This design was run with modified .lib files in place of the original ASAP7 PDK's. Gate delays, capacitances and power were changed (see the excerpt below), so these are not the results of the original ASAP7. The PDK's .lef, .gds and wire RC files are unchanged.

**src/rtl/f16_fmac_pkg.sv**
```systemverilog
// Shared definitions for the FP16 FMAC accumulation sequencer.
//   state_e      : sequencer FSM encoding (IDLE, LOAD, MAC, DONE)
//   F16_ONE      : FP16 constant 1.0
//   F16_SAT      : positive saturated value produced by the core
//   F16_EXP_MAX  : all-ones exponent field, marks a saturated core result
package f16_fmac_pkg;

   typedef enum logic [1:0] {
      StIdle = 2'd0,
      StLoad = 2'd1,
      StMac  = 2'd2,
      StDone = 2'd3
   } state_e;

   localparam logic [15:0] F16_ONE     = 16'h3C00;
   localparam logic [15:0] F16_SAT     = 16'h7FFF;
   localparam logic [4:0]  F16_EXP_MAX = 5'h1F;

endpackage

```
**src/rtl/f16_fmac_accum_seq.sv**
```systemverilog
// Sequencer feeding an external combinational FP16 FMAC core. It streams (x,y) pairs
// into the core, feeds the core result back as z, and computes
//   acc = init + sum(x_i * y_i) over len pairs.
// Ports:
//   clk, rst_n            clock, asynchronous active-low reset
//   start, len, init      begin a run (sampled only when idle), pair count, initial acc
//   in_valid/in_ready     operand pair handshake, operands in_x / in_y
//   core_x/y/z            registered operands to the core, core_result back from it
//   out_valid/out_ready   result handshake, result out_acc, sticky saturation flag out_ovf
//   busy, count           run in progress, pairs accumulated so far
module f16_fmac_accum_seq
   import f16_fmac_pkg::*;
#(
   parameter int unsigned LEN_W = 8
) (
   input  logic             clk,
   input  logic             rst_n,
   input  logic             start,
   input  logic [LEN_W-1:0] len,
   input  logic [15:0]      init,
   input  logic             in_valid,
   output logic             in_ready,
   input  logic [15:0]      in_x,
   input  logic [15:0]      in_y,
   output logic [15:0]      core_x,
   output logic [15:0]      core_y,
   output logic [15:0]      core_z,
   input  logic [15:0]      core_result,
   output logic             out_valid,
   input  logic             out_ready,
   output logic [15:0]      out_acc,
   output logic             out_ovf,
   output logic             busy,
   output logic [LEN_W-1:0] count
);

   state_e           state_q, state_d;
   logic [15:0]      acc_q, acc_d;
   logic [15:0]      x_q, x_d;
   logic [15:0]      y_q, y_d;
   logic [LEN_W-1:0] len_q, len_d;
   logic [LEN_W-1:0] count_q, count_d;
   logic [LEN_W-1:0] count_inc;
   logic             ovf_q, ovf_d;

   assign count_inc = count_q + LEN_W'(1);

   always_comb begin
      state_d = state_q;
      acc_d   = acc_q;
      x_d     = x_q;
      y_d     = y_q;
      len_d   = len_q;
      count_d = count_q;
      ovf_d   = ovf_q;
      unique case (state_q)
         StIdle: begin
            if (start) begin
               acc_d   = init;
               len_d   = len;
               count_d = '0;
               ovf_d   = 1'b0;
               state_d = (len == '0) ? StDone : StLoad;
            end
         end
         StLoad: begin
            if (in_valid) begin
               x_d     = in_x;
               y_d     = in_y;
               state_d = StMac;
            end
         end
         StMac: begin
            // Core output reflects the operands registered in LOAD.
            acc_d   = core_result;
            count_d = count_inc;
            ovf_d   = ovf_q | (core_result[14:10] == F16_EXP_MAX);
            state_d = (count_inc == len_q) ? StDone : StLoad;
         end
         StDone: begin
            // A start arriving together with out_ready is dropped: we only return to idle.
            if (out_ready) begin
               state_d = StIdle;
            end
         end
         default: state_d = StIdle;
      endcase
   end

   always_ff @(posedge clk or negedge rst_n) begin
      if (!rst_n) begin
         state_q <= StIdle;
         acc_q   <= '0;
         x_q     <= '0;
         y_q     <= '0;
         len_q   <= '0;
         count_q <= '0;
         ovf_q   <= 1'b0;
      end else begin
         state_q <= state_d;
         acc_q   <= acc_d;
         x_q     <= x_d;
         y_q     <= y_d;
         len_q   <= len_d;
         count_q <= count_d;
         ovf_q   <= ovf_d;
      end
   end

   assign in_ready  = (state_q == StLoad);
   assign out_valid = (state_q == StDone);
   assign busy      = (state_q != StIdle);
   assign core_x    = x_q;
   assign core_y    = y_q;
   assign core_z    = acc_q;
   assign out_acc   = acc_q;
   assign out_ovf   = ovf_q;
   assign count     = count_q;

endmodule

```
**config.mk**
```make
export PLATFORM = asap7
export DESIGN_NAME = f16_fmac_accum_seq
export DESIGN_NICKNAME = d
export VERILOG_FILES = /design/src/rtl/f16_fmac_pkg.sv /design/src/rtl/f16_fmac_accum_seq.sv
export SDC_FILE = /design/constraint.sdc
export NUM_CORES = 1
export LEC_CHECK = 0
export ABC_AREA = 1
export BUFFER_PORTS_ARGS = -buffer_cell BUFx2_ASAP7_75t_R
export CORE_AREA = 1 1 12.6 12.8
export CORNER = TC
export CTS_CLUSTER_SIZE = 24
export DETAILED_ROUTE_END_ITERATION = 7
export DIE_AREA = 0 0 13.6 13.8
export GPL_TIMING_DRIVEN = 1
export PLACE_DENSITY_LB_ADDON = 0.15
export SLEW_MARGIN = 20
export SYNTH_ARGS = -nofsm -noshare
export SYNTH_HDL_FRONTEND = slang
export SYNTH_SLANG_ARGS = --single-unit
export TC_NLDM_LIB_FILES = /design/modified/asap7sc7p5t_AO_RVT_TT_nldm_211120.lib /design/modified/asap7sc7p5t_INVBUF_RVT_TT_nldm_220122.lib /design/modified/asap7sc7p5t_OA_RVT_TT_nldm_211120.lib /design/modified/asap7sc7p5t_SIMPLE_RVT_TT_nldm_211120.lib /design/modified/asap7sc7p5t_SEQ_RVT_TT_nldm_220123.lib
```
**constraint.sdc**
```tcl
# times in ps, capacitances in fF
create_clock -name clk -period 450 [get_ports clk]
set_input_delay 90 -clock clk [delete_from_list [all_inputs] [get_ports clk]]
set_output_delay 90 -clock clk [all_outputs]
set_load 3 [all_outputs]
```
**asap7_excerpts/config.mk**
```make
# From asap7/config.mk (excerpt)
# A value set with ?= is a default, which the design's own settings replace.
export DONT_USE_CELLS          = *x1p*_ASAP7* *xp*_ASAP7*
export DONT_USE_CELLS          += SDF* ICG*
export PLACE_DENSITY ?= 0.60
export MIN_ROUTING_LAYER       ?= M2
export MIN_CLK_ROUTING_LAYER   ?= M4
export MAX_ROUTING_LAYER       ?= M7
```
**asap7_excerpts/tech.lef**
```lef
# From asap7/lef/asap7_tech_1x_201209.lef (excerpt)
LAYER M1
  TYPE ROUTING ;
  DIRECTION VERTICAL ;
  PITCH 0.036 ;
  WIDTH 0.018 ;
END M1
LAYER M2
  TYPE ROUTING ;
  DIRECTION HORIZONTAL ;
  WIDTH 0.018 ;
  PITCH 0.045 0.036 ;
END M2
LAYER M3
  TYPE ROUTING ;
  DIRECTION VERTICAL ;
  PITCH 0.036 ;
  WIDTH 0.018 ;
END M3
LAYER M4
  TYPE ROUTING ;
  DIRECTION HORIZONTAL ;
  PITCH 0.048 ;
  WIDTH 0.024 ;
END M4
LAYER M5
  TYPE ROUTING ;
  DIRECTION VERTICAL ;
  PITCH 0.048 ;
  WIDTH 0.024 ;
END M5
LAYER M6
  TYPE ROUTING ;
  DIRECTION HORIZONTAL ;
  PITCH 0.064 ;
  WIDTH 0.032 ;
END M6
LAYER M7
  TYPE ROUTING ;
  DIRECTION VERTICAL ;
  PITCH 0.064 ;
  WIDTH 0.032 ;
  TYPE ROUTING ;
  DIRECTION VERTICAL ;
END M7
# From asap7/lef/asap7sc7p5t_28_R_1x_220121a.lef (excerpt)
SITE asap7sc7p5t
  CLASS CORE ;
  SIZE 0.054 BY 0.270 ;
END asap7sc7p5t
```
**asap7_excerpts/setRC.tcl**
```tcl
# From asap7/setRC.tcl (excerpt)
# kohm/um and fF/um, for estimates until the routed wires are extracted.
set_layer_rc -layer M2 -resistance 4.62311E-02 -capacitance 1.84542E-01
set_layer_rc -layer M3 -resistance 3.63251E-02 -capacitance 1.53955E-01
set_layer_rc -layer M4 -resistance 2.03083E-02 -capacitance 1.89434E-01
set_layer_rc -layer M5 -resistance 1.93005E-02 -capacitance 1.71593E-01
set_layer_rc -layer M6 -resistance 1.18619E-02 -capacitance 1.76146E-01
set_layer_rc -layer M7 -resistance 1.25311E-02 -capacitance 1.47030E-01
set_wire_rc -signal -resistance 3.23151E-02 -capacitance 1.73323E-01
set_wire_rc -clock -resistance 5.13971E-02 -capacitance 1.44549E-01
```
**asap7_excerpts/modified/cells.lib**
```liberty
/* Modified .lib (not the original ASAP7 values) */
/* Excerpt of the modified library that the flow read. It holds, for a selection of cell families,
   the type with the most instances after synthesis of run 1. Some cells of the worst setup path
   after synthesis of run 1 are included. Some of that path's arcs have their delay table, with only
   the index points near the path's slews and loads. Of an arc's conditions, only those that set its
   delay on the path are kept. The other tables are samples, cut to their first index points. All
   files have the units and conditions of the first. Other cells, attributes and tables are omitted.
   */
/* /design/modified/asap7sc7p5t_AO_RVT_TT_nldm_211120.lib (modified) */
library (asap7sc7p5t_AO_RVT_TT_nldm_211120) {
  delay_model : table_lookup;
  capacitive_load_unit (1,ff);
  leakage_power_unit : "1pW";
  time_unit : "1ps";
  voltage_unit : "1V";
  nom_voltage : 0.7;
  lu_table_template (delay_template_7x7_x1) {
    variable_1 : input_net_transition;
    variable_2 : total_output_net_capacitance;
  }
  power_lut_template (power_template_7x7_x1) {
    variable_1 : input_transition_time;
    variable_2 : total_output_net_capacitance;
  }
  cell (AO21x1_ASAP7_75t_R) {
    area : 0.08748;
    leakage_power () {
      value : 95.8531;
    }
    pin (Y) {
      direction : output;
      function : "(A1 * A2) + (B)";
      timing () {
        related_pin : "A1";
        timing_sense : positive_unate;
        timing_type : combinational;
        cell_rise (delay_template_7x7_x1) {
          index_1 ("5, 10, 20");
          index_2 ("0.72, 1.44, 2.88");
          values ( \
            "18.1748, 21.742, 28.2241", \
            "19.3824, 22.9479, 29.4241", \
            "21.6008, 25.17, 31.6593" \
          );
        }
      }
      internal_power () {
        related_pin : "B";
        when : "(!A1 * !A2)";
        rise_power (power_template_7x7_x1) {
          index_1 ("5, 10, 20");
          index_2 ("0.72, 1.44");
          values ( \
            "0.0566003, 0.0588706", \
            "0.0542707, 0.0564127", \
            "0.0519882, 0.0537934" \
          );
        }
      }
    }
    pin (A1) {
      direction : input;
      capacitance : 0.611627;
    }
    pin (A2) {
      direction : input;
      capacitance : 0.627022;
    }
    pin (B) {
      direction : input;
      capacitance : 0.627811;
    }
  }
}
/* /design/modified/asap7sc7p5t_INVBUF_RVT_TT_nldm_220122.lib (modified) */
library (asap7sc7p5t_INVBUF_RVT_TT_nldm_211120) {
  lu_table_template (delay_template_7x7_x1) {
    variable_1 : input_net_transition;
    variable_2 : total_output_net_capacitance;
  }
  cell (BUFx2_ASAP7_75t_R) {
    area : 0.0729;
    leakage_power () {
      value : 62.756;
    }
    pin (Y) {
      direction : output;
      function : "A";
      timing () {
        related_pin : "A";
        timing_sense : positive_unate;
        timing_type : combinational;
        cell_fall (delay_template_7x7_x1) {
          index_1 ("5, 10, 20");
          index_2 ("1.44, 2.88, 5.76");
          values ( \
            "14.2211, 16.5686, 20.621", \
            "15.5188, 17.883, 21.9358", \
            "18.3524, 20.6507, 24.6519" \
          );
        }
      }
    }
    pin (A) {
      direction : input;
      capacitance : 0.614421;
    }
  }
  cell (INVx1_ASAP7_75t_R) {
    area : 0.04374;
    leakage_power () {
      value : 35.2996;
    }
    pin (Y) {
      direction : output;
      function : "!A";
    }
    pin (A) {
      direction : input;
      capacitance : 0.477345;
    }
  }
  cell (INVx2_ASAP7_75t_R) {
    area : 0.05832;
    pin (Y) {
      direction : output;
      function : "!A";
      timing () {
        related_pin : "A";
        timing_sense : negative_unate;
        timing_type : combinational;
        cell_rise (delay_template_7x7_x1) {
          index_1 ("5, 10, 20, 40");
          index_2 ("1.44, 2.88, 5.76");
          values ( \
            "5.71425, 8.28497, 13.3801", \
            "7.28583, 9.84491, 14.9079", \
            "9.74222, 13.0409, 18.2868", \
            "13.0846, 17.6735, 24.4739" \
          );
        }
      }
    }
    pin (A) {
      direction : input;
      capacitance : 0.918464;
    }
  }
}
/* /design/modified/asap7sc7p5t_OA_RVT_TT_nldm_211120.lib (modified) */
library (asap7sc7p5t_OA_RVT_TT_nldm_211120) {
  lu_table_template (delay_template_7x7_x1) {
    variable_1 : input_net_transition;
    variable_2 : total_output_net_capacitance;
  }
  cell (OAI21x1_ASAP7_75t_R) {
    area : 0.11664;
    leakage_power () {
      value : 89.6544;
    }
    pin (Y) {
      direction : output;
      function : "(!A1 * !A2) + (!B)";
      timing () {
        related_pin : "A2";
        timing_sense : negative_unate;
        timing_type : combinational;
        cell_fall (delay_template_7x7_x1) {
          index_1 ("5, 10, 20");
          index_2 ("0.72, 1.44");
          values ( \
            "7.14394, 9.02466", \
            "8.23534, 10.1321", \
            "10.0072, 12.1483" \
          );
        }
      }
    }
    pin (A1) {
      direction : input;
      capacitance : 1.09015;
    }
    pin (A2) {
      direction : input;
      capacitance : 0.933447;
    }
    pin (B) {
      direction : input;
      capacitance : 1.22568;
    }
  }
}
/* /design/modified/asap7sc7p5t_SIMPLE_RVT_TT_nldm_211120.lib (modified) */
library (asap7sc7p5t_SIMPLE_RVT_TT_nldm_211120) {
  lu_table_template (delay_template_7x7_x1) {
    variable_1 : input_net_transition;
    variable_2 : total_output_net_capacitance;
  }
  power_lut_template (power_template_7x7_x1) {
    variable_1 : input_transition_time;
    variable_2 : total_output_net_capacitance;
  }
  cell (AND3x1_ASAP7_75t_R) {
    area : 0.08748;
    leakage_power () {
      value : 69.5244;
    }
    pin (Y) {
      direction : output;
      function : "(A * B * C)";
      timing () {
        related_pin : "A";
        timing_sense : positive_unate;
        timing_type : combinational;
        cell_rise (delay_template_7x7_x1) {
          index_1 ("5, 10, 20");
          index_2 ("0.72, 1.44");
          values ( \
            "22.1222, 25.9425", \
            "23.431, 27.299", \
            "26.3258, 30.0825" \
          );
        }
      }
    }
    pin (A) {
      direction : input;
      capacitance : 0.619243;
    }
    pin (B) {
      direction : input;
      capacitance : 0.580666;
    }
    pin (C) {
      direction : input;
      capacitance : 0.579904;
    }
  }
  cell (NAND2x1_ASAP7_75t_R) {
    area : 0.08748;
    leakage_power () {
      value : 55.6537;
    }
    pin (Y) {
      direction : output;
      function : "(!A) + (!B)";
      timing () {
        related_pin : "A";
        timing_sense : negative_unate;
        timing_type : combinational;
        cell_rise (delay_template_7x7_x1) {
          index_1 ("5, 10, 20");
          index_2 ("0.72, 1.44, 2.88");
          values ( \
            "12.1412, 15.6093, 22.3737", \
            "14.1482, 17.7302, 24.472", \
            "18.4283, 21.9428, 28.7681" \
          );
        }
      }
    }
    pin (A) {
      direction : input;
      capacitance : 1.00008;
    }
    pin (B) {
      direction : input;
      capacitance : 1.00023;
    }
  }
  cell (NOR2x1_ASAP7_75t_R) {
    area : 0.08748;
    leakage_power () {
      value : 62.3677;
    }
    pin (Y) {
      direction : output;
      function : "(!A * !B)";
      internal_power () {
        related_pin : "B";
        rise_power (power_template_7x7_x1) {
          index_1 ("5, 10, 20");
          index_2 ("0.72, 1.44, 2.88");
          values ( \
            "0.118602, 0.120927, 0.122597", \
            "0.114842, 0.118419, 0.119411", \
            "0.11226, 0.114166, 0.116283" \
          );
        }
      }
    }
    pin (A) {
      direction : input;
      capacitance : 1.00136;
    }
    pin (B) {
      direction : input;
      capacitance : 1.01718;
    }
  }
  cell (NOR3x1_ASAP7_75t_R) {
    area : 0.16038;
    pin (Y) {
      direction : output;
      function : "(!A * !B * !C)";
      timing () {
        related_pin : "B";
        timing_sense : negative_unate;
        timing_type : combinational;
        cell_rise (delay_template_7x7_x1) {
          index_1 ("10, 20");
          index_2 ("0.72, 1.44");
          values ( \
            "11.3799, 13.9659", \
            "13.5091, 16.309" \
          );
        }
      }
    }
    pin (A) {
      direction : input;
      capacitance : 1.31584;
    }
    pin (B) {
      direction : input;
      capacitance : 1.27821;
    }
    pin (C) {
      direction : input;
      capacitance : 1.2352;
    }
  }
  cell (OR2x2_ASAP7_75t_R) {
    area : 0.08748;
    pin (Y) {
      direction : output;
      function : "(A) + (B)";
      timing () {
        related_pin : "A";
        timing_sense : positive_unate;
        timing_type : combinational;
        cell_fall (delay_template_7x7_x1) {
          index_1 ("20, 40, 80, 160");
          index_2 ("1.44, 2.88, 5.76");
          values ( \
            "19.3613, 21.7934, 25.8308", \
            "22.661, 25.1137, 29.1954", \
            "27.4966, 30.0943, 34.2961", \
            "34.1144, 36.9088, 41.3615" \
          );
        }
      }
    }
    pin (A) {
      direction : input;
      capacitance : 0.400306;
    }
    pin (B) {
      direction : input;
      capacitance : 0.411404;
    }
  }
  cell (OR3x1_ASAP7_75t_R) {
    area : 0.08748;
    leakage_power () {
      value : 59.2719;
    }
    pin (Y) {
      direction : output;
      function : "(A) + (B) + (C)";
    }
    pin (A) {
      direction : input;
      capacitance : 0.467292;
    }
    pin (B) {
      direction : input;
      capacitance : 0.436919;
    }
    pin (C) {
      direction : input;
      capacitance : 0.437145;
    }
  }
  cell (TIEHIx1_ASAP7_75t_R) {
    area : 0.04374;
    leakage_power () {
      value : 0.508563;
    }
    pin (H) {
      direction : output;
      function : "1";
    }
  }
  cell (XOR2x2_ASAP7_75t_R) {
    area : 0.16038;
    leakage_power () {
      value : 126.826;
    }
    pin (Y) {
      direction : output;
      function : "(A * !B) + (!A * B)";
      timing () {
        related_pin : "A";
        timing_sense : negative_unate;
        timing_type : combinational;
        when : "B";
        cell_rise (delay_template_7x7_x1) {
          index_1 ("20, 40, 80");
          index_2 ("1.44, 2.88");
          values ( \
            "35.5719, 39.1857", \
            "40.5461, 44.1959", \
            "47.7281, 51.3588" \
          );
        }
      }
    }
    pin (A) {
      direction : input;
      capacitance : 0.884004;
    }
    pin (B) {
      direction : input;
      capacitance : 0.93315;
    }
  }
}
/* /design/modified/asap7sc7p5t_SEQ_RVT_TT_nldm_220123.lib (modified) */
library (asap7sc7p5t_SEQ_RVT_TT_nldm_220123) {
  lu_table_template (delay_template_7x7) {
    variable_1 : input_net_transition;
    variable_2 : total_output_net_capacitance;
  }
  power_lut_template (passive_power_template_7x1) {
    variable_1 : input_transition_time;
  }
  cell (DFFASRHQNx1_ASAP7_75t_R) {
    area : 0.37908;
    leakage_power () {
      value : 239.501;
    }
    pin (QN) {
      direction : output;
      function : "IQN";
      timing () {
        related_pin : "CLK";
        timing_sense : non_unate;
        timing_type : rising_edge;
        cell_fall (delay_template_7x7) {
          index_1 ("5, 10");
          index_2 ("1.44, 2.88, 5.76, 11.52");
          values ( \
            "46.5064, 53.7729, 64.5162, 81.808", \
            "47.8863, 55.1563, 65.8996, 83.1952" \
          );
        }
      }
    }
    pin (CLK) {
      direction : input;
      capacitance : 0.50456;
      internal_power () {
        when : "(!D * !RESETN * !SETN * !QN)";
        rise_power (passive_power_template_7x1) {
          index_1 ("5, 10, 20");
          values ( \
            "0.136177, 0.134695, 0.132206" \
          );
        }
      }
    }
    pin (D) {
      direction : input;
      capacitance : 0.61223;
    }
    pin (RESETN) {
      direction : input;
      capacitance : 0.806371;
    }
    pin (SETN) {
      direction : input;
      capacitance : 1.1766;
    }
    ff (IQN,IQNN) {
      clear : "!SETN";
      clocked_on : "CLK";
      next_state : "!D";
      preset : "!RESETN";
    }
  }
}
```
# results with the modified .lib
# After elaboration in Yosys (flattened, before gate mapping)
# Index checks and enable logic that the tools add are counted.
# word_totals
input_bits,77
reg_bits,67
word_cells,37
output_inout_bits,76
# op_classes
mux,12
n_addsub,1
n_reduce_logical,8
eq_ne,8
n_bitwise,1
# op_table
operator,count
16-bit one-hot mux with 2 select lines,1
16-bit 2-to-1 mux,1
8-bit one-hot mux with 2 select lines,1
2-bit 2-to-1 mux,5
8-bit by 1-bit adder with 8-bit output (second input constant),1
8-bit equality test,1
8-bit zero test,1
8-bit 2-to-1 mux,1
2-bit one-hot mux with 4 select lines,1
2-bit AND reduction,3
5-bit equality test (second input constant),1
2-bit equality test (second input constant),2
2-bit inequality test (second input constant),2
2-bit nonzero test,2
3-bit AND reduction,1
2-bit by 1-bit equality test with 1-bit output (second input constant),1
2-bit zero test,1
2-bit by 1-bit inequality test with 1-bit output (second input constant),1
1-bit one-hot mux with 2 select lines,1
1-bit 2-to-1 mux,1
1-bit OR,1

# Depth between registers and ports, before layout
# Gate-level depths: netlist of run 1.
# logic_depth
ltp_word,4
mapped_depth,12
mapped_depth_nobuf,10

# Worst setup path after synthesis of run 1
# No wires, ideal clock.
# synth_path
kind,register -> register
start,reg count_q[2] (netlist: count[2])
end,reg state_q[1]
required_ps,435.3
arrival_ps,224.6
path_slack_ps,210.6
path_buffers,1
path_stages_with_launch,9
setup_ps,14.7
period_less_slack_ps,239.4
cell_sequence,DFFASRHQNx1 > OR2x2 > BUFx2 > OR4x1 > XOR2x2 > XOR2x2 > NOR3x1 > OAI21x1 > INVx2
# synth_between
elab_chain_len,4
# synth_rtl
element,line,rtl
from (decl),f16_fmac_accum_seq.sv:42,"logic [LEN_W-1:0] count_q, count_d;"
from (signal assigned),f16_fmac_accum_seq.sv:105,count_q <= count_d;
8-bit by 1-bit adder with 8-bit output,f16_fmac_accum_seq.sv:46,assign count_inc = count_q + LEN_W'(1);
8-bit equality test,f16_fmac_accum_seq.sv:78,state_d = (count_inc == len_q) ? StDone : StLoad;
2-bit 2-to-1 mux,f16_fmac_accum_seq.sv:78,
2-bit one-hot mux with 4 select lines,f16_fmac_accum_seq.sv:56,unique case (state_q)
to (signal assigned),f16_fmac_accum_seq.sv:92,state_q <= StIdle;
to (signal assigned),f16_fmac_accum_seq.sv:100,state_q <= state_d;
to (decl),f16_fmac_accum_seq.sv:37,"state_e state_q, state_d;"
# Every way passes these cells.
# A chain may end at the register's enable or synchronous reset.

# Worst setup path after layout of run 1
# layout_path
start,reg state_q[1]
end,out in_ready
# layout_between
elab_chain_len,1
# layout_rtl
element,line,rtl
2-bit by 1-bit equality test with 1-bit output,f16_fmac_accum_seq.sv:110,assign in_ready = (state_q == StLoad);
to (decl),f16_fmac_accum_seq.sv:22,"output logic in_ready,"
# Every way passes these cells.

# Use of the excerpt's cells after synthesis of run 1
# synth_cell_usage
lib_cell,count,area_um2
INVx1,80,3.499
AO21x1,73,6.386
NOR2x1,72,6.299
DFFASRHQNx1,67,25.398
BUFx2,31,2.260
AND3x1,18,1.575
NOR3x1,7,1.123
OAI21x1,6,0.700
OR3x1,6,0.525
XOR2x2,5,0.802
NAND2x1,4,0.350
OR2x2,4,0.350
INVx2,4,0.233
TIEHIx1,1,0.044
types not in the excerpt (11),28,3.295
total,406,52.838

# Cell delays on the worst setup path before layout of run 1
# No wires, ideal clock.
# synth_path_start
kind,register -> register
launch_clk_at_ps,0.0
# synth_arcs
lib_cell,pins,edge_in_out,input_slew_ps,load_fF,arc_delay_ps,out_arrival_ps
DFFASRHQNx1,CLK to QN,rise to fall,0.0,4.85,59.7,59.7
OR2x2,A to Y,fall to fall,40.5,0.61,21.3,81.1
BUFx2,A to Y,fall to fall,6.5,4.10,18.7,99.7
OR4x1,B to Y,fall to fall,14.1,3.14,34.0,133.7
XOR2x2,A to Y,fall to rise,21.6,1.26,35.5,169.3
XOR2x2,A to Y,rise to fall,11.5,1.28,26.7,196.0
NOR3x1,B to Y,fall to rise,10.9,0.93,12.4,208.3
OAI21x1,A2 to Y,rise to fall,14.4,0.92,9.6,217.9
INVx2,A to Y,fall to rise,14.6,0.61,6.7,224.6
# synth_path_end
arrival_ps,224.6
required_ps,435.3
path_slack_ps,210.6

# results with the modified .lib
==> out/metrics.cfg, run 1 <==
[outcome]
status = finished, final reports clean

[placed_design]
dp_hpwl_microns = 882.1
place_ws_ps = 157.7
placed_cell_area_sq_um = 66.70
port_buffers = 152
gp_congestion = 0.5487

[timing]
period_minus_slack_ps = 308.5
fmax_mhz = 3241
fin_tns_setup_ps = 0
slew_viol_final = 0
worstMarginPinSlew_ps = 173.5
fin_crit_sh_pct = 68.56
timing.final.ws_setup_ps = 141.5
maxSlewHeadroom_pct = 45.79
skew_ps = 3.206
rsz0062_at_grt = no
hold_viol_final = 0
setup_viol = 0

[final_layout]
drive_above_1_share_pct = 31.20
diodes = 0
layout.cells.most_common = BUFx2
syn_to_final_growth_pct = 30.68
fillers = 759
final_cell_mix = BUFx2, INVx1, AO21x1
fin_area_sq_um = 69.05
nets = 681

[critical_path]
cp_data_arrival_time_ps = 219
ff2ff_setup_slack_ps = 190
r2r-start = state_q[1]$_DFFE_PN0P_
reg2reg_to = core_z[2]$_DFFE_PN0P_
crit_start = state_q[1]$_DFFE_PN0P_
endpoint_kind = primary output
cp-start-kind = register
worstPathMaxFanout = 21
endpoint = in_ready
r2r_cells = 4
crit_required_ps = 360
worst-setup-path-type = reg2out

[drt]
route.m3.wl_microns = 504
ant_nets = 0
vias_per_cell = 5.881
totalWireLength_microns = 1165
drc = 0
vias = 4087
routedWlPerCell_microns = 1.676
m4_length_microns = 134
dr.pass1.iters = 3
top_layer = M5
drt-initial-drc-count = 91
m2_length_microns = 443

[clock_tree]
insertion_delay_ps = 49
hold_buffers = 0
ctsHtreeMaxLevel = 3
clk_pin_slew_worst_paths_ps = 18
cts_tree = built
cts_resized = 0
numCtsBuffers = 9
post-cts-setup-buffers = 0
root_buffer = BUFx4
cts_num_sinks = 67
clockBufferDepth = 2

[grt]
grt_pass1_vias = 3964
grt-ovfl-total = 0
grt_pass1_wl_microns = 1824
grtUsageTotal_pct = 7.679
grt_max_degree = 68

[pwr]
combPwrFrac_pct = 60.0
p_sw_uw = 449.6
internal-power_uw = 326.1
switching_share_pct = 57.96
clkPwrFrac_pct = 13.7
p_leak_nw = 29.69
max-vdd-ir-drop_mv = 3.376
seq_power_share_pct = 26.3
power_density_nw_per_um2 = 11230

[floorplan]
start_util_pct = 39.38
row_count = 43
die_area_sq_um = 187.7
core_area_sq_um = 134.2
io-pin-count = 153
die_w_microns = 13.60
die_h_microns = 13.80

[synth]
synthSimpleGateAreaFrac_pct = 20.75
synth_warnings = 1
yosys.area_share.xor_xnor_pct = 2.125
synth_comb_area_leader = simple AND/OR/NAND/NOR gates
synthCells = 406
syn_area_per_cell_sq_um = 0.1301
yosysUniqueCellTypes = 25
ys_seq_area_share_pct = 48.07
synth-seq-cells = 67
synthesis.area_sq_um = 52.84
synth_fa_ha_area_share_pct = 0
synth-compound-area-share_pct = 16.47

[flow_run]
timing.max_cap.violations = 0

[worst_hold_path]
hold_path_class = in2async

[power groups by stage]
stage | Clock, mW | Combinational, mW | Sequential (mW)
6_report | 0.106 | 0.465 | 0.204
5_1_grt | 0.115 | 0.495 | 0.210
4_1_cts | 0.108 | 0.469 | 0.205
3_5_place_dp | 0 | 0.467 | 0.207
3_3_place_gp | 0 | 0.463 | 0.206
2_1_floorplan | 0 | 0.373 | 0.197
[cells in the mapped netlist (all sizes together)]
master,number,area share [%]
XNOR2,2,0.61
AOI21,5,1.1
OR5,1,0.22
OR2,4,0.66
AND4,1,0.19
NOR2,72,12
NOR3,7,2.1
OR4,2,0.39
OAI21,6,1.3
AND3,18,3.0
AO21,73,12
TIEHI,1,0.083
AND2,2,0.33
OA21,1,0.19
INV,84,7.1
DFFASRHQN,67,48
BUF,36,5.4
XOR2,5,1.5
NAND2,5,0.94
OR3,6,0.99
AO32,8,1.8
[critical path: stages, from the launching register on]
cell and delay, ps:
DFFASRHQNx1 69, INVx1 27, BUFx3 34, NOR2x1 18
BUFx2 21
[area by class of cell]
cell class	count	area, sq um	share of cell area, %
sequential	67	25.40	36.78
inverter	84	3.732	5.405
clock buffer	11	1.327	1.921
multi-input combinational	218	20.79	30.11
tap	86	2.508	3.632
clock inverter	5	0.3791	0.5490
timing repair buffer	157	11.98	17.36
tie	67	2.931	4.244
[sequential cells by signal (all words and copies together), names as in the netlist]
signal and flops:
core_x 16, core_y 16, core_z 16, count 8, len_q 8, out_ovf 1, state_q 2
[routing by layer]
metal  track usage [%]  up-vias
M1                   -     1578
M2               17.17     2131
M3               13.36      287
M4               3.236       91
M5               4.652        0
M6                   0        0
M7                   0        -
[per-stage QoR]
step                      util (%)  total power [mW]  instances  hold WS, ps
final                        51.47            0.7757        695        42.56
after global routing         51.47            0.8196        695        41.04
after CTS                    50.99            0.7820        693        60.20
after detailed placement     49.72            0.6738        677        60.95
after global placement       49.72            0.6685        677        59.15
after floorplan                  -            0.5703        472        61.31
[kinds of logic (layout without fill, tap and decap cells)]
logic type      count (synthesis)  count (layout)
simple gates                  118             118
flops                          67              67
xor+xnor                        7               7
compound gates                 93              93
buf+inv                       120             257
other cells                     1              67
[worst min path at each step]
stage                                    start                     end  slack (ps)  cells past startpoint
after CTS                             in_y[12]  core_y[12]$_DFFE_PN0P_          60                      2
final                                    rst_n   core_y[0]$_DFFE_PN0P_          43                      1
after detailed placement   out_ovf$_DFFE_PN0P_     out_ovf$_DFFE_PN0P_          61                      2
after floorplan           len_q[7]$_DFFE_PN0P_    len_q[7]$_DFFE_PN0P_          61                      2
after global routing                     rst_n   core_y[0]$_DFFE_PN0P_          41                      1
after global placement     out_ovf$_DFFE_PN0P_     out_ovf$_DFFE_PN0P_          59                      2
(Power assumes the default switching activity.)
==> run 2, diff against run 1 <==
==> constraint.sdc (replaced) <==
# times in ps, capacitances in fF
create_clock -name clk -period 280 [get_ports clk]
set_input_delay 56 -clock clk [delete_from_list [all_inputs] [get_ports clk]]
set_output_delay 56 -clock clk [all_outputs]
set_load 3 [all_outputs]
# results with the modified .lib
==> run 2 against run 1 <==
  * Combinational power up 68%
  * Critical path depth down 1
  * Utilization up 0.33 points
  * Sequential share of layout area down 0.23 points
  * Routed wire length down 1.2%
  * First-iteration DRC count down 21%
  * Critical endpoint is now busy
  * Largest power group unchanged
==> out/metrics.cfg, run 2 (synthesis gave the netlist of run 1 again) <==
[outcome]
status = finished, final reports clean

[critical_path]
cp_top_family = buffers and inverters
endpoint = busy
r2r-start = count[4]$_DFFE_PN0P_
cp_data_arrival_time_ps = 193
worstPathCellList = BUFx3, NAND2x1, BUFx2
crit_required_ps = 224
worstPathMaxFanout = 23
r2r_cells = 7
critical_path_depth = 3
ff2ff_setup_slack_ps = 51
worst-setup-path-type = reg2out
critPathSlowestCell = DFFASRHQNx1
crit_start = state_q[0]$_DFFE_PN0P_
reg2reg_to = state_q[1]$_DFFE_PN0P_
cp-start-kind = register
crit_buf_inv = 2
endpoint_kind = primary output
cp_slowest_stage_delay_ps = 49

[timing]
rsz0062_at_grt = no
maxSlewHeadroom_pct = 59.09
skew_ps = 2.858
worstMarginPinSlew_ps = 130.9
slew_viol_final = 0
hold_ws_ps = 18.46
timing.final.ws_setup_ps = 30.93
period_minus_slack_ps = 249.1
fin_tns_setup_ps = 0
fin_crit_sh_pct = 88.96
fmax_mhz = 4015
hold_viol_final = 0
setup_viol = 0

[floorplan]
io-pin-count = 153
row_count = 43
core_area_sq_um = 134.2
start_util_pct = 39.38
die_w_microns = 13.60
die_h_microns = 13.80
die_area_sq_um = 187.7

[clock_tree]
cts_num_sinks = 67
ctsHtreeMaxLevel = 3
insertion_delay_ps = 48
root_buffer = BUFx4
clockBufferDepth = 2
clk_pin_slew_worst_paths_ps = 16
numCtsBuffers = 9
cts_tree = built

[placed_design]
port_buffers = 152
dp_hpwl_microns = 895.2
placed_cell_area_sq_um = 67.49
gp_congestion = 0.5614
placed_cells = 684
place_ws_ps = 39.92

[pwr]
clkPwrFrac_pct = 14.1
seq_power_share_pct = 24.6
p_sw_uw = 718.6
combPwrFrac_pct = 61.3
max-vdd-ir-drop_mv = 6.355
p_total_mw = 1.272
power_density_nw_per_um2 = 18310
switching_share_pct = 56.48
internal-power_uw = 553.7
p_leak_nw = 29.90

[final_layout]
layout.cells.most_common = BUFx2
diodes = 0
utilization_pct = 51.79
drive_above_1_share_pct = 31.87
fin_area_sq_um = 69.49
fin_cells = 701
syn_to_final_growth_pct = 31.51
final_cell_mix = BUFx2, INVx1, AO21x1
nets = 687
fillers = 767

[drt]
drc = 0
dr.pass1.iters = 2
drt-initial-drc-count = 72
top_layer = M5
routedWlPerCell_microns = 1.642
m2_length_microns = 444
m4_length_microns = 125
totalWireLength_microns = 1151
vias = 4056
vias_per_cell = 5.786
ant_nets = 0
route.m3.wl_microns = 493

[worst_hold_path]
hold_path_class = in2async

[flow_run]
timing.max_cap.violations = 0

[grt]
grt-ovfl-total = 0
grt_max_degree = 68
grtUsageTotal_pct = 7.711
grt_pass1_vias = 3924
grt_pass1_wl_microns = 1840

-- run 2: cell count changes in the layout (fill, tap and decap cells not counted) --
cell / before / now
INVx6: 1 / 0
BUFx3: 3 / 8
BUFx8: 0 / 4
BUFx6f: 0 / 3
BUFx10: 2 / 1
BUFx16f: 2 / 0
INVx4: 2 / 0
-- run 2: timing repair --
item / in CTS / in global routing
hold buffers: 0 / 0
endpoints found under the setup margin: 0 / 1
gates resized for setup: 0 / 0
setup buffers: 0 / 1
-- run 2: final cells by class --
cell class	count	area (sq um)	area share (%)
Clock buffer	14	1.823	2.623
Clock inverter	2	0.08748	0.1259
Inverter	84	3.732	5.371
Multi-Input combinational cell	218	20.79	29.92
Sequential cell	67	25.40	36.55
Tap cell	86	2.508	3.609
Tie cell	67	2.931	4.217
Timing Repair Buffer	163	12.22	17.58
-- run 2: power by group through the flow --
stage               clock network (mW)  registers [mW]  logic, mW
finish                           0.180           0.313      0.780
global placement                     0           0.320      0.772
global route                     0.195           0.322      0.828
detailed placement                   0           0.321      0.779
CTS                              0.185           0.319      0.782
floorplan                            0           0.317      0.600
-- run 2: worst min path at each step --
stage | from | end | slack (ps) | depth (start not counted)
after floorplan | rst_n | core_x[0]$_DFFE_PN0P_ | 39 | 0
after global placement | out_ovf$_DFFE_PN0P_ | out_ovf$_DFFE_PN0P_ | 59 | 2
after detailed placement | out_ovf$_DFFE_PN0P_ | out_ovf$_DFFE_PN0P_ | 60 | 2
after CTS | rst_n | core_y[0]$_DFFE_PN0P_ | 27 | 2
after global routing | rst_n | core_y[0]$_DFFE_PN0P_ | 22 | 2
final | rst_n | core_y[0]$_DFFE_PN0P_ | 18 | 2
-- run 2: worst reg2reg max path, stage by stage, from the launching register on --
cell and delay, ps:
DFFASRHQNx1 61, OR2x2 24, OR4x1 36, XOR2x2 37
XOR2x2 28, NOR3x1 14, OAI21x1 10, INVx2 7
-- run 2: per-layer routing --
metal | track usage [%] | vias to the layer above
M2 | 17.34 | 2112
M7 | 0 | -
M3 | 13.28 | 259
M5 | 4.806 | 0
M6 | 0 | 0
M4 | 3.214 | 95
M1 | - | 1590
==> run 3, diff against run 2 <==
--- a/config.mk
+++ b/config.mk
@@ -6,14 +6,14 @@
 export NUM_CORES = 1
 export LEC_CHECK = 0
 export ABC_AREA = 1
-export BUFFER_PORTS_ARGS = -buffer_cell BUFx2_ASAP7_75t_R
 export CORE_AREA = 1 1 12.6 12.8
 export CORNER = TC
 export CTS_CLUSTER_SIZE = 24
 export DETAILED_ROUTE_END_ITERATION = 7
 export DIE_AREA = 0 0 13.6 13.8
+export DONT_BUFFER_PORTS = 1
 export GPL_TIMING_DRIVEN = 1
-export PLACE_DENSITY_LB_ADDON = 0.15
+export PLACE_DENSITY = 0.66
 export SLEW_MARGIN = 20
 export SYNTH_ARGS = -nofsm -noshare
 export SYNTH_HDL_FRONTEND = slang
# results with the modified .lib
==> run 3 against run 2 <==
  * Setup slack got worse by 13 ps
  * Via count fell by 14%
  * Routed wire length fell by 7.5%
  * Non-clock buffer count fell by 148
  * Clock power fell by 7%
  * Register-to-register slack got worse by 4 ps
  * Clock-buffer cell count fell by 4
  * Clock skew fell by 0.16 ps
  * Flip-flop and latch count did not move
  * Combinational power fell by 17%
  * First-iteration DRC count rose by 68%
  * Final cell count fell by 21%
  * Critical path type unchanged
  * Largest power group unchanged
==> out/metrics.cfg, run 3 (synthesis gave the netlist of run 1 again) <==
[pwr]
internal-power_uw = 442.9
power_density_nw_per_um2 = 19280
switching_share_pct = 60.91
seq_power_share_pct = 28.1
p_total_mw = 1.133
p_leak_nw = 25.16
combPwrFrac_pct = 57.1
p_sw_uw = 690.2
clkPwrFrac_pct = 14.9
max-vdd-ir-drop_mv = 3.442

[floorplan]
start_util_pct = 39.38
die_area_sq_um = 187.7
row_count = 43
die_w_microns = 13.60
die_h_microns = 13.80
io-pin-count = 153
core_area_sq_um = 134.2

[grt]
grt_pass1_wl_microns = 1630
grt_max_degree = 68
grt_pass1_vias = 3332
grtUsageTotal_pct = 6.903
grt-ovfl-total = 0

[drt]
vias = 3490
m4_length_microns = 155
m2_length_microns = 409
drt-initial-drc-count = 121
vias_per_cell = 6.311
ant_nets = 0
route.m3.wl_microns = 450
routedWlPerCell_microns = 1.926
totalWireLength_microns = 1065
dr.pass1.iters = 4
drc = 0

[final_layout]
fillers = 673
layout.cells.most_common = INVx1
drive_above_1_share_pct = 10.71
utilization_pct = 43.81
syn_to_final_growth_pct = 11.23
fin_cells = 553
final_cell_mix = INVx1, AO21x1, NOR2x1
multi_input_area_sq_um = 20.79
diodes = 0
nets = 539
regArea_sq_um = 25.40

[critical_path]
worstPathMaxFanout = 21
worst-setup-path-type = reg2out
cp-start-kind = register
endpoint_kind = primary output
cp_data_arrival_time_ps = 206
crit_required_ps = 224

[clock_tree]
cts_tree = built
clockBufferDepth = 2
cts_num_sinks = 67
root_buffer = BUFx4
clk_pin_slew_worst_paths_ps = 19
insertion_delay_ps = 48
ctsHtreeMaxLevel = 3
numCtsBuffers = 9

[timing]
period_minus_slack_ps = 261.7
hold_viol_final = 0
maxSlewHeadroom_pct = 71.80
hold_ws_ps = 13.63
slew_viol_final = 0
worstMarginPinSlew_ps = 90.24
setup_viol = 0
rsz0062_at_grt = no
fmax_mhz = 3821
skew_ps = 2.700
fin_tns_setup_ps = 0
fin_crit_sh_pct = 93.47

[placed_design]
port_buffers = 0
placed_cells = 534
gp_congestion = 0.5595
dp_hpwl_microns = 808.7

[outcome]
status = finished, final reports clean

[worst_hold_path]
hold_path_class = in2reg

[flow_run]
timing.max_cap.violations = 0

run 3: cell types whose count changed in the layout (fill, tap and decap cells not counted), moves of 2 or more:
cell and delta:
BUFx2 -151, BUFx3 +4, BUFx8 -4, INVx4 +4
BUFx6f -3, INVx1 -2, INVx6 +2
run 3: critical path, cell delays in order, from the launching register on:
cell	delay (ps)
DFFASRHQNx1	68
INVx1	26
BUFx3	33
NOR2x1	27
run 3: per-layer routing:
metal	vias up	GRT usage (%)	share of wire (%)
M2	1855	15.63	38
M5	2	3.094	4.7
M3	269	11.96	42
M7	-	0	0
M4	70	3.861	15
M6	0	0	0
M1	1294	-	-
run 3: power groups by stage:
| stage | sequential [mW] | clock, mW | combinational (mW) |
|---|---|---|---|
| 6_report | 0.318 | 0.168 | 0.647 |
| 3_3_place_gp | 0.319 | 0 | 0.637 |
| 5_1_grt | 0.326 | 0.182 | 0.687 |
| 4_1_cts | 0.319 | 0.173 | 0.651 |
| 2_1_floorplan | 0.317 | 0 | 0.600 |
| 3_5_place_dp | 0.322 | 0 | 0.642 |
run 3: final timing paths:
kind                                        start                endpoint  slack [ps]  cells after the start
max                        state_q[1]$_DFFE_PN0P_                in_ready          18                      3
min                                       in_x[0]   core_x[0]$_DFFE_PN0P_          14                      1
max reg2reg                  count[4]$_DFFE_PN0P_  state_q[1]$_DFFE_PN0P_          46                      7
min reg2reg                  len_q[7]$_DFFE_PN0P_    len_q[7]$_DFFE_PN0P_          63                      2
max in group asynchronous                   rst_n   core_x[8]$_DFFE_PN0P_         206                      2
min in group asynchronous                   rst_n   core_y[6]$_DFFE_PN0P_          14                      1
run 3: what timing repair did:
item / 4_1_cts / 5_1_grt
gates resized for setup: 0 / 0
endpoints found under the hold margin: 67 / 0
hold buffers: 1 / 0
setup buffers: 0 / 0
run 3: metrics by stage:
stage                     instance area, sq um  setup slack (ps)
final                                    58.77             18.29
after global routing                     58.77             9.471
after CTS                                58.19             16.96
after detailed placement                 56.41             48.75
after global placement                   56.41             52.34
after floorplan                          55.72             40.64
run 3: area by class of cell:
type                    instances  share of cell area (%)
tie cells                      67                   4.986
clock inverters                 6                  0.9923
inverters                      84                   6.351
repair buffers                 15                   2.903
multi-input cells             218                   35.38
well taps                      86                   4.267
clock buffers                  10                   1.910
flip-flops and latches         67                   43.22
